## src/rtl/aes_axis_packer_32to128.sv

```systemverilog
// Packs a narrow AXI-Stream into 128-bit blocks, zero-padding the final block.
// Optional handshake statistics are enabled by defining AES_PACKER_STATS_EN.
module aes_axis_packer_32to128 #(
  parameter int S_DATA_WIDTH = 32,
  parameter int STAT_WIDTH   = 32
) (
  input  logic                      clk,
  input  logic                      rst,
  input  logic [S_DATA_WIDTH-1:0]   s_axis_tdata,
  input  logic [S_DATA_WIDTH/8-1:0] s_axis_tkeep,
  input  logic                      s_axis_tvalid,
  input  logic                      s_axis_tlast,
  output logic                      s_axis_tready,
  output logic [127:0]              m_axis_tdata,
  output logic [15:0]               m_axis_tkeep,
  output logic                      m_axis_tvalid,
  output logic                      m_axis_tlast,
  input  logic                      m_axis_tready,
  output logic [STAT_WIDTH-1:0]     stat_blocks,
  output logic [STAT_WIDTH-1:0]     stat_packets
);

  localparam int RATIO = 128 / S_DATA_WIDTH;
  localparam int KW    = S_DATA_WIDTH / 8;
  localparam int CW    = (RATIO > 1) ? $clog2(RATIO) : 1;
  localparam logic [CW-1:0] LAST = CW'(RATIO - 1);

  logic [CW-1:0]  cnt_q;
  logic [127:0]   acc_data_q;
  logic [15:0]    acc_keep_q;
  logic           out_valid_q;
  logic [127:0]   out_data_q;
  logic [15:0]    out_keep_q;
  logic           out_last_q;

  logic [127:0]   ins_data;
  logic [15:0]    ins_keep;
  logic           accept;
  logic           complete;

  // Place the current beat in its slot; slot 0 holds the MSBs.
  always_comb begin
    ins_data = '0;
    ins_keep = '0;
    for (int k = 0; k < RATIO; k++) begin
      if (cnt_q == k[CW-1:0]) begin
        ins_data[127-k*S_DATA_WIDTH -: S_DATA_WIDTH] = s_axis_tdata;
        ins_keep[15-k*KW -: KW] = s_axis_tkeep;
      end
    end
  end

  assign s_axis_tready = !rst && (!out_valid_q || m_axis_tready ||
                         (cnt_q != LAST && !s_axis_tlast));
  assign accept   = s_axis_tvalid && s_axis_tready;
  assign complete = accept && (cnt_q == LAST || s_axis_tlast);

  always_ff @(posedge clk or posedge rst) begin
    if (rst) begin
      cnt_q       <= '0;
      acc_data_q  <= '0;
      acc_keep_q  <= '0;
      out_valid_q <= 1'b0;
      out_data_q  <= '0;
      out_keep_q  <= '0;
      out_last_q  <= 1'b0;
    end else begin
      if (complete) begin
        out_valid_q <= 1'b1;
        out_data_q  <= acc_data_q | ins_data;
        out_keep_q  <= acc_keep_q | ins_keep;
        out_last_q  <= s_axis_tlast;
        cnt_q       <= '0;
        acc_data_q  <= '0;
        acc_keep_q  <= '0;
      end else begin
        if (accept) begin
          cnt_q      <= cnt_q + CW'(1);
          acc_data_q <= acc_data_q | ins_data;
          acc_keep_q <= acc_keep_q | ins_keep;
        end
        if (out_valid_q && m_axis_tready) out_valid_q <= 1'b0;
      end
    end
  end

  assign m_axis_tdata  = out_data_q;
  assign m_axis_tkeep  = out_keep_q;
  assign m_axis_tvalid = out_valid_q;
  assign m_axis_tlast  = out_last_q;

`ifdef AES_PACKER_STATS_EN
  logic [STAT_WIDTH-1:0] stat_blocks_q;
  logic [STAT_WIDTH-1:0] stat_packets_q;

  always_ff @(posedge clk or posedge rst) begin
    if (rst) begin
      stat_blocks_q  <= '0;
      stat_packets_q <= '0;
    end else if (out_valid_q && m_axis_tready) begin
      stat_blocks_q <= stat_blocks_q + STAT_WIDTH'(1);
      if (out_last_q) stat_packets_q <= stat_packets_q + STAT_WIDTH'(1);
    end
  end

  assign stat_blocks  = stat_blocks_q;
  assign stat_packets = stat_packets_q;
`else
  assign stat_blocks  = '0;
  assign stat_packets = '0;
`endif

endmodule

```

## config.mk

```make
export PLATFORM = asap7
export DESIGN_NAME = aes_axis_packer_32to128
export DESIGN_NICKNAME = d
export VERILOG_FILES = /design/src/rtl/aes_axis_packer_32to128.sv
export SDC_FILE = /design/constraint.sdc
export NUM_CORES = 1
export LEC_CHECK = 0
export BUFFER_PORTS_ARGS = -buffer_cell BUFx2_ASAP7_75t_R
export CORE_MARGIN = 1.2
export CORE_UTILIZATION = 41
export CORNER = WC
export CTS_CLUSTER_DIAMETER = 5
export DETAILED_ROUTE_END_ITERATION = 6
export HOLD_SLACK_MARGIN = 10.0
export SYNTH_ARGS = -nofsm -noshare
export SYNTH_HDL_FRONTEND = slang
export SYNTH_SLANG_ARGS = --single-unit
```

## constraint.sdc

```tcl
# times in ps, capacitances in fF
create_clock -name clk -period 2520 [get_ports clk]
set_input_delay 0 -clock clk [delete_from_list [all_inputs] [get_ports clk]]
set_output_delay 0 -clock clk [all_outputs]
set_load 2 [all_outputs]
```

==> results of run 1 <==
## where the power goes
part | internal (mW) | switching (mW) | leakage [nW]
Clock | 0.108 | 0.0565 | 380
Combinational | 0.0676 | 0.0818 | 1490
Sequential | 0.123 | 0.0150 | 633
## cell type report
class	count	area (um^2)	area share (%)
sequential	292	110.7	42.91
multi-input combinational	707	69.58	26.97
timing repair buffer	370	27.45	10.64
clock buffer	59	15.97	6.189
tie	356	15.57	6.037
inverter	257	11.31	4.386
tap	168	4.899	1.899
clock inverter	24	2.479	0.9609
## critical path: stages (launching register included)
cell	delay [ps]
DFFASRHQNx1	125
NOR2x1	30
BUFx5	82
OR2x2	95
NAND2x2	80
BUFx5	137
BUFx5	165
OA211x2	74
## how the worst max path moves through the flow
stage | end | cells past startpoint | slack (ps)
after detailed placement | acc_data_q[46] | 7 | 1660
final | acc_data_q[74] | 7 | 1628
after floorplan | m_axis_tdata[0] | 7 | 1347
after CTS | acc_data_q[45] | 7 | 1646
after global placement | acc_data_q[46] | 7 | 1659
after global routing | acc_data_q[46] | 7 | 1599
## synthesized netlist by cell type
library cell	instances
AND2x2	3
AND2x4	1
AND3x1	1
AND3x2	1
AND4x1	74
AO21x1	254
AO22x1	1
AOI21x1	72
BUFx12f	4
BUFx2	224
BUFx3	6
BUFx4f	5
BUFx6f	34
DFFASRHQNx1	292
INVx1	256
INVx2	1
NAND2x1	73
NAND2x2	1
NOR2x1	39
NOR2x2	1
OA211x2	108
OA21x2	74
OAI21x1	1
OAI22x1	1
OR2x2	2
TIEHIx1	1
TIELOx1	1
## per-stage QoR
step | hold WS (ps) | power (mW) | std cells | area, um^2
finish | 21.77 | 0.4538 | 2233 | 257.9
global route | 15.71 | 0.4703 | 2233 | 257.9
CTS | 15.25 | 0.4565 | 2233 | 257.9
detailed placement | 36.40 | 0.2849 | 1987 | 227.6
global placement | 36.56 | 0.2842 | 1987 | 227.6
floorplan | -9.011 | 0.2490 | 1885 | 230.5
## state kept, by name, summed over array words and instances (netlist names)
signal,cells
acc_data_q,128
m_axis_tkeep,16
acc_keep_q,16
m_axis_tlast,1
cnt_q,2
m_axis_tvalid,1
m_axis_tdata,128
## cell families (layout without fill, tap and decap cells)
group | count (synthesis) | after routing | share of synthesized area (%)
compound gates | 511 | 511 | 23.79
buf+inv | 530 | 710 | 16.14
flops | 292 | 292 | 51.47
other cells | 2 | 356 | 0.04068
simple gates | 196 | 196 | 8.563
## routing by layer
metal / vias to the layer above / share of wire [%] / global-route usage (%)
M1: 5506 / - / -
M2: 8632 / 38 / 21.58
M3: 1043 / 48 / 18.39
M4: 206 / 10 / 2.509
M5: 2 / 4.0 / 2.692
M6: 0 / 0.020 / 0
M7: - / 0 / 0
==> run metrics, run 1 <==
Final ANT Viol Nets 0; M4 routed WL just over 500 um; Root Driver BUFx8; Ports between 200 and 300; pwr/cell area around 1800 nW/um^2; worst-path fanout max around 100; # Post-CTS Setup Buffers 0; Post-Syn Area about 220 um^2; Longest Clk Path Bufs 3; Die Wd 25.30 um; unrepaired setup endpoints after global routing false; Ys Warns 1; remaining global-route overflow 0; Final Skew 12.61 ps; Sink Count between 200 and 300; count of cell types in the netlist 27; clock slew at reported path FFs around 16 ps; Core Rows 84; Post-Synthesis Cells 1531; Mean Syn Cell Area ~0.14 um^2; R2R Setup Slk between 1500 and 2000 ps; arrival time of the worst setup path ~1000 ps; routed len/inst 2.226 um; fin util 49.79%; Slew headroom around an eighth; Least-Margin Pin Slew approximately 280 ps; max_cap viols 0; hold crit path type input pin to asynchronous set/reset pin; Die Span Y around 25 um; Crit. End Element flip-flop; CTS HTree Levels 2; initial DRC count between 400 and 500; R2R depth 7; CTS tree done; Final Cycle Share roughly 35%; critical path launch point type flip-flop; number of port buffers 187; Synth area leader DFFASRHQNx1; first-pass GRT wire length ~7600 um; share of cells above drive strength 1 a little under a third; post-route setup slack 1628 ps; CP Class flip-flop to flip-flop; setup TNS 0 ps; pre-CTS setup slack ~1700 ps; DP HPWL between 3000 and 4000 um; DRC viols 0; final setup fails 0; status finished clean; wl on M2 around 1900 um; GRT Util Overall around 9.2%; fmax between 1000 and 1500 MHz; M3 wire length ~2400 um; Slew Viols, Final 0; die footprint approximately 640 um^2; CTS buffer count 45; Leak between 2000 and 2500 nW; Detailed Routing Iterations Pass 1 4; worst r2r dst acc_data_q[74]; Synth area leaders DFFASRHQNx1 (51%), AO21x1 (10%), BUFx2 (7.6%), OA211x2 (5.9%), INVx1 (5.2%); reg-to-reg startpoint cnt_q[0]; final WL about 5000 um; most frequent cells in the layout BUFx2 (362), DFFASRHQNx1 (292), TIEHIx1 (292), INVx1 (256), AO21x1 (254); RD Place Congestion ~0.54; via count 15390; CP required roughly 2600 ps; Placeable Area approximately 520 um^2; Layout Nets approximately 2100; top-area cell type share of the netlist area 51.47%; Final Critical Period ~890 ps; vias in the first global route 14180; sequential area share after synthesis between 50% and 60%; Initial Utilization roughly 42%; Clk Latency, worst-skew pair 136 ps; Critical Path Source cnt_q[0]; ant diodes 0; Peak supply drop 0.5875 mV; hold-fix buffers at CTS ~160; vias per inst 6.892; Final Hold Viols 0; P&R area growth vs syn 19.95%; Fillers between 2000 and 3000; #FFs+latches synth around 300; most common cell after layout, fill and taps aside BUFx2; largest net degree at the start of global routing between 100 and 150
Note: power is estimated with default switching activity, not from simulation.
==> run 2, diff against run 1 <==
Clock period 2520 ps to 749 ps, I/O delays scaled along.
==> run 2 against run 1 <==
  * Final area about the same
  * Non-clock buffer count up 1
  * Die area unchanged
  * Power rose to 3.3 times the previous value
  * Sequential share of layout area about the same
  * Final cell count about the same
  * Utilization about the same
  * Critical path depth down 2
  * Largest cell class unchanged
  * Highest routed layer is now M5
==> run metrics, run 2 (synthesis results as in run 1) <==
pwr/cell area 5883 nW/um^2; initial DRC count around 400; vias in the first global route 14380; Placeable Area between 500 and 600 um^2; Root Driver BUFx8; CP Class flip-flop to output port; remaining global-route overflow 0; Peak supply drop ~2.3 mV; unrepaired setup endpoints after global routing false; critical path launch point type flip-flop; Final Hold Viols 0; CP required approximately 750 ps; Critical Path Source cnt_q[0]; Detailed Routing Iterations Pass 1 4; setup TNS 0 ps; Slew headroom under 10%; Longest Clk Path Bufs 3; DRC viols 0; Fillers 2709; DP Cell Count slightly below 2000; ant diodes 0; Initial Utilization roughly two fifths; share of cells above drive strength 1 a little under a third; Final Cycle Share 84.85%; GRT Util Overall 9.357%; clock slew at reported path FFs about 16 ps; M4 routed WL 497 um; CTS HTree Levels 2; Final ANT Viol Nets 0; Final Skew between 10 and 15 ps; Worst Setup EP s_axis_tready; most common cell after layout, fill and taps aside BUFx2; R2R depth 6; DP HPWL ~3100 um; Layout Nets about 2100; fmax 1574 MHz; Crit. End Element output port; routed len/inst 2.254 um; first-pass GRT wire length between 7000 and 8000 um; RD Place Congestion approximately 0.54; worst-path fanout max between 60 and 70; Clk Latency, worst-skew pair between 100 and 150 ps; number of port buffers around 190; Slew Viols, Final 0; Die Span Y between 20 and 30 um; most frequent cells in the layout BUFx2 (363), DFFASRHQNx1 (292), TIEHIx1 (292), INVx1 (256), AO21x1 (254); CTS tree done; hold crit path type input pin to flip-flop; Sink Count just under 300; Least-Margin Pin Slew 298.8 ps; P&R area growth vs syn 19.86%; Final Critical Period 635.5 ps; final WL a little over 5000 um; fin cells approximately 2200; vias per inst approximately 6.9; R2R Setup Slk about 160 ps; reg-to-reg startpoint cnt_q[0]; Die Wd between 20 and 30 um; largest net degree at the start of global routing 109; max_cap viols 0; arrival time of the worst setup path approximately 640 ps; CTS buffer count 45; M3 wire length between 2000 and 2500 um; Leak about 2500 nW; Core Rows 84; wl on M2 about 1900 um; via count between 15000 and 20000; die footprint 640.2 um^2; Ports around 250; worst r2r dst m_axis_tlast; final setup fails 0; status finished clean
run 2: how the worst min path moves through the flow:
| stage | start | end | cells past startpoint |
|---|---|---|---|
| 6_report | s_axis_tlast | cnt_q[0] | 7 |
| 5_1_grt | s_axis_tvalid | cnt_q[0] | 7 |
| 4_1_cts | s_axis_tvalid | cnt_q[0] | 7 |
| 3_5_place_dp | rst | acc_data_q[90] | 2 |
| 3_3_place_gp | rst | acc_data_q[90] | 2 |
| 2_1_floorplan | s_axis_tlast | cnt_q[1] | 1 |
run 2: routing by layer:
| layer | global-route usage [%] | share of wire, % | vias to the layer above |
|---|---|---|---|
| M2 | 21.62 | 38 | 8681 |
| M3 | 18.95 | 49 | 1019 |
| M7 | 0 | 0 | - |
| M1 | - | - | 5505 |
| M6 | 0 | 0 | 0 |
| M5 | 2.580 | 3.8 | 0 |
| M4 | 2.713 | 9.9 | 204 |
run 2: stage by stage:
step / instance area, um^2 / util (%) / setup WS (ps) / hold slack (ps) / power, mW
2_1_floorplan: 230.6 / - / 21.89 / -9.011 / 0.8309
3_3_place_gp: 227.9 / 43.99 / 201.0 / 28.67 / 0.9510
4_1_cts: 257.8 / 49.76 / 110.5 / 16.25 / 1.525
3_5_place_dp: 227.9 / 43.99 / 192.0 / 28.78 / 0.9546
5_1_grt: 257.8 / 49.76 / 77.96 / 14.51 / 1.572
6_report: 257.8 / 49.76 / 113.5 / 24.07 / 1.516
run 2: timing repair:
action	in CTS	in global routing
setup buffers	0	0
hold buffers	162	0
hold endpoints to repair	295	0
resized for setup	0	0
run 2: power by group:
part	internal, mW	switching (mW)	total (mW)	leakage, nW
Combinational	0.228	0.276	0.505	1490
Sequential	0.413	0.0501	0.464	633
Clock	0.369	0.178	0.547	378
run 2: cell type report:
type | count | area [um^2] | share of cell area, %
Clock buffer | 64 | 16.68 | 6.471
Clock inverter | 16 | 1.356 | 0.5260
Inverter | 257 | 11.42 | 4.429
Multi-Input combinational cell | 707 | 69.58 | 26.99
Sequential cell | 292 | 110.7 | 42.94
Tap cell | 168 | 4.899 | 1.901
Tie cell | 356 | 15.57 | 6.041
Timing Repair Buffer | 371 | 27.57 | 10.70
run 2: critical path: stages, from the launching register on:
cell	delay [ps]
DFFASRHQNx1	124
NOR2x1	76
NOR2x2	86
BUFx6f	97
OA21x2	61
BUFx2	33
==> run 3, diff against run 2 <==
Clock period 749 ps to 650 ps, I/O delays scaled along.
==> run 3 against run 2 <==
  * Clock skew increased by 1.3 ps
  * Worst setup slack got worse by 74 ps
  * Register-to-register slack got worse by 42 ps
  * First-iteration DRC count increased by 8.4%
  * Wire length decreased by 0.40%
  * Final area increased by 1.2%
  * Worst hold slack got worse by 0.83 ps
  * Critical path depth unchanged
  * Die area unchanged
  * Non-clock buffer count increased by 10
  * Critical path type unchanged
  * Critical endpoint unchanged
  * Power increased by 18%
==> run metrics, run 3 (synthesis results as in run 1) <==
status finished clean; worst stage delay on the critical path about 120 ps; Clk Latency, worst-skew pair between 100 and 150 ps; setup TNS 0 ps; final WL 5008 um; clock slew at reported path FFs 17 ps; max_cap viols 0; first-pass GRT wire length between 7000 and 8000 um; Fillers 2800; Peak supply drop 2.090 mV; Least-Margin Pin Slew between 200 and 300 ps; largest net degree at the start of global routing slightly above 90; number of port buffers approximately 190; GRT Util Overall 9.216%; hold crit path type input pin to flip-flop; vias per inst roughly 7; arrival time of the worst setup path around 610 ps; unrepaired setup endpoints after global routing false; Final Skew 13.21 ps; Final Cycle Share 93.91%; # Post-CTS Setup Buffers 0; share of cells above drive strength 1 between 30% and 40%; Final Hold Viols 0; most common cell after layout, fill and taps aside BUFx2; Crit. End Element output port; P&R area growth vs syn 21.33%; CTS tree done; Sink Count roughly 290; final setup fails 0; CP Class flip-flop to output port; DP HPWL around 3000 um; Die Wd around 25 um; DRC viols 0; Ports about 250; RD Place Congestion 0.5294; Slew headroom 14.43%; Min Hold Slack between 20 and 25 ps; remaining global-route overflow 0; hold-fix buffers at CTS around 160; critical path's top delay family simple AND/OR/NAND/NOR gates; vias in the first global route between 10000 and 15000; Slew Viols, Final 0; Longest Clk Path Bufs 3; Core Rows 84; most frequent CP cell BUFx2; CP required 650 ps; critical path launch point type flip-flop; worst-path fanout max 27; Final Critical Period just over 600 ps; Initial Utilization between 40% and 50%; Root Driver BUFx8; routed len/inst approximately 2.2 um; via count approximately 15000; Final ANT Viol Nets 0; DP Cell Count 1997; Detailed Routing Iterations Pass 1 4; ant diodes 0; most frequent cells in the layout BUFx2 (363), DFFASRHQNx1 (292), TIEHIx1 (292), INVx1 (256), AO21x1 (254); fin util between 50% and 60%; Leak about 2600 nW; fmax 1638 MHz; Layout Nets 2082; CP cell instances NOR2x1 -> NOR2x2 -> BUFx2 -> OA21x2 -> BUFx2; die footprint 640.2 um^2; CTS HTree Levels 2; Placeable Area ~520 um^2; Die Span Y about 25 um; WP buf/inv 2; CP max stage cell DFFASRHQNx1; pwr/cell area slightly below 7000 nW/um^2; fin cells approximately 2200; initial DRC count 438; CTS buffer count between 40 and 50
[run 3: cell types whose count changed in the layout (fill, tap and decap cells not counted), sizes merged]
cell / change
CKINVDC: +5
INV: +2
BUF: +7
[run 3: final timing paths]
path	start	to	slack [ps]	cells after the start
worst min-delay path	s_axis_tdata[1]	m_axis_tdata[33]	23	6
min in group asynchronous	rst	m_axis_tdata[88]	32	7
worst max register to register	cnt_q[0]	m_axis_tdata[74]	121	5
worst min register to register	m_axis_tdata[18]	m_axis_tdata[18]	84	1
worst max-delay path	cnt_q[0]	s_axis_tready	40	5
max in group asynchronous	rst	acc_data_q[7]	347	8
[run 3: worst reg2reg max path, delay by kind of cell (launching register included)]
kind            cells  stage delay [ps]
simple gates        3              163
flops               1              122
compound gates      1              124
buf+inv             1               79
[run 3: per-stage QoR]
stage          instance area [um^2]  worst slack, ps  total power [mW]
3_5_place_dp                  228.6            146.7             1.102
4_1_cts                       260.9            37.29             1.801
5_1_grt                       260.9            10.65             1.855
6_report                      260.9            39.56             1.789
2_1_floorplan                 230.6            12.22            0.9569
3_3_place_gp                  228.6            157.2             1.099
[run 3: report_power, final]
part	internal [mW]	leakage [nW]	total, mW	switching (mW)
Clock	0.443	404	0.671	0.227
Combinational	0.266	1510	0.587	0.320
Sequential	0.476	633	0.532	0.0553
Total	1.18	2550	1.79	0.602
[run 3: layout make-up]
class	count	area, um^2	share of cell area [%]
tap	168	4.899	1.878
timing repair buffer	381	28.49	10.92
tie	356	15.57	5.968
sequential	292	110.7	42.42
inverter	257	11.42	4.375
clock inverter	23	3.499	1.341
multi-input combinational	707	69.58	26.67
clock buffer	61	16.78	6.432
[run 3: routing by layer]
layer  wire length (um)  track usage, %  share of wire, %  up-vias
M6                    0               0                 0        0
M7                    0               0                 0        -
M1                    -               -                 -     5530
M2                 1883           21.47                38     8738
M4                  499           2.755                10      199
M5                  189           2.561               3.8        0
M3                 2435           18.45                49      939
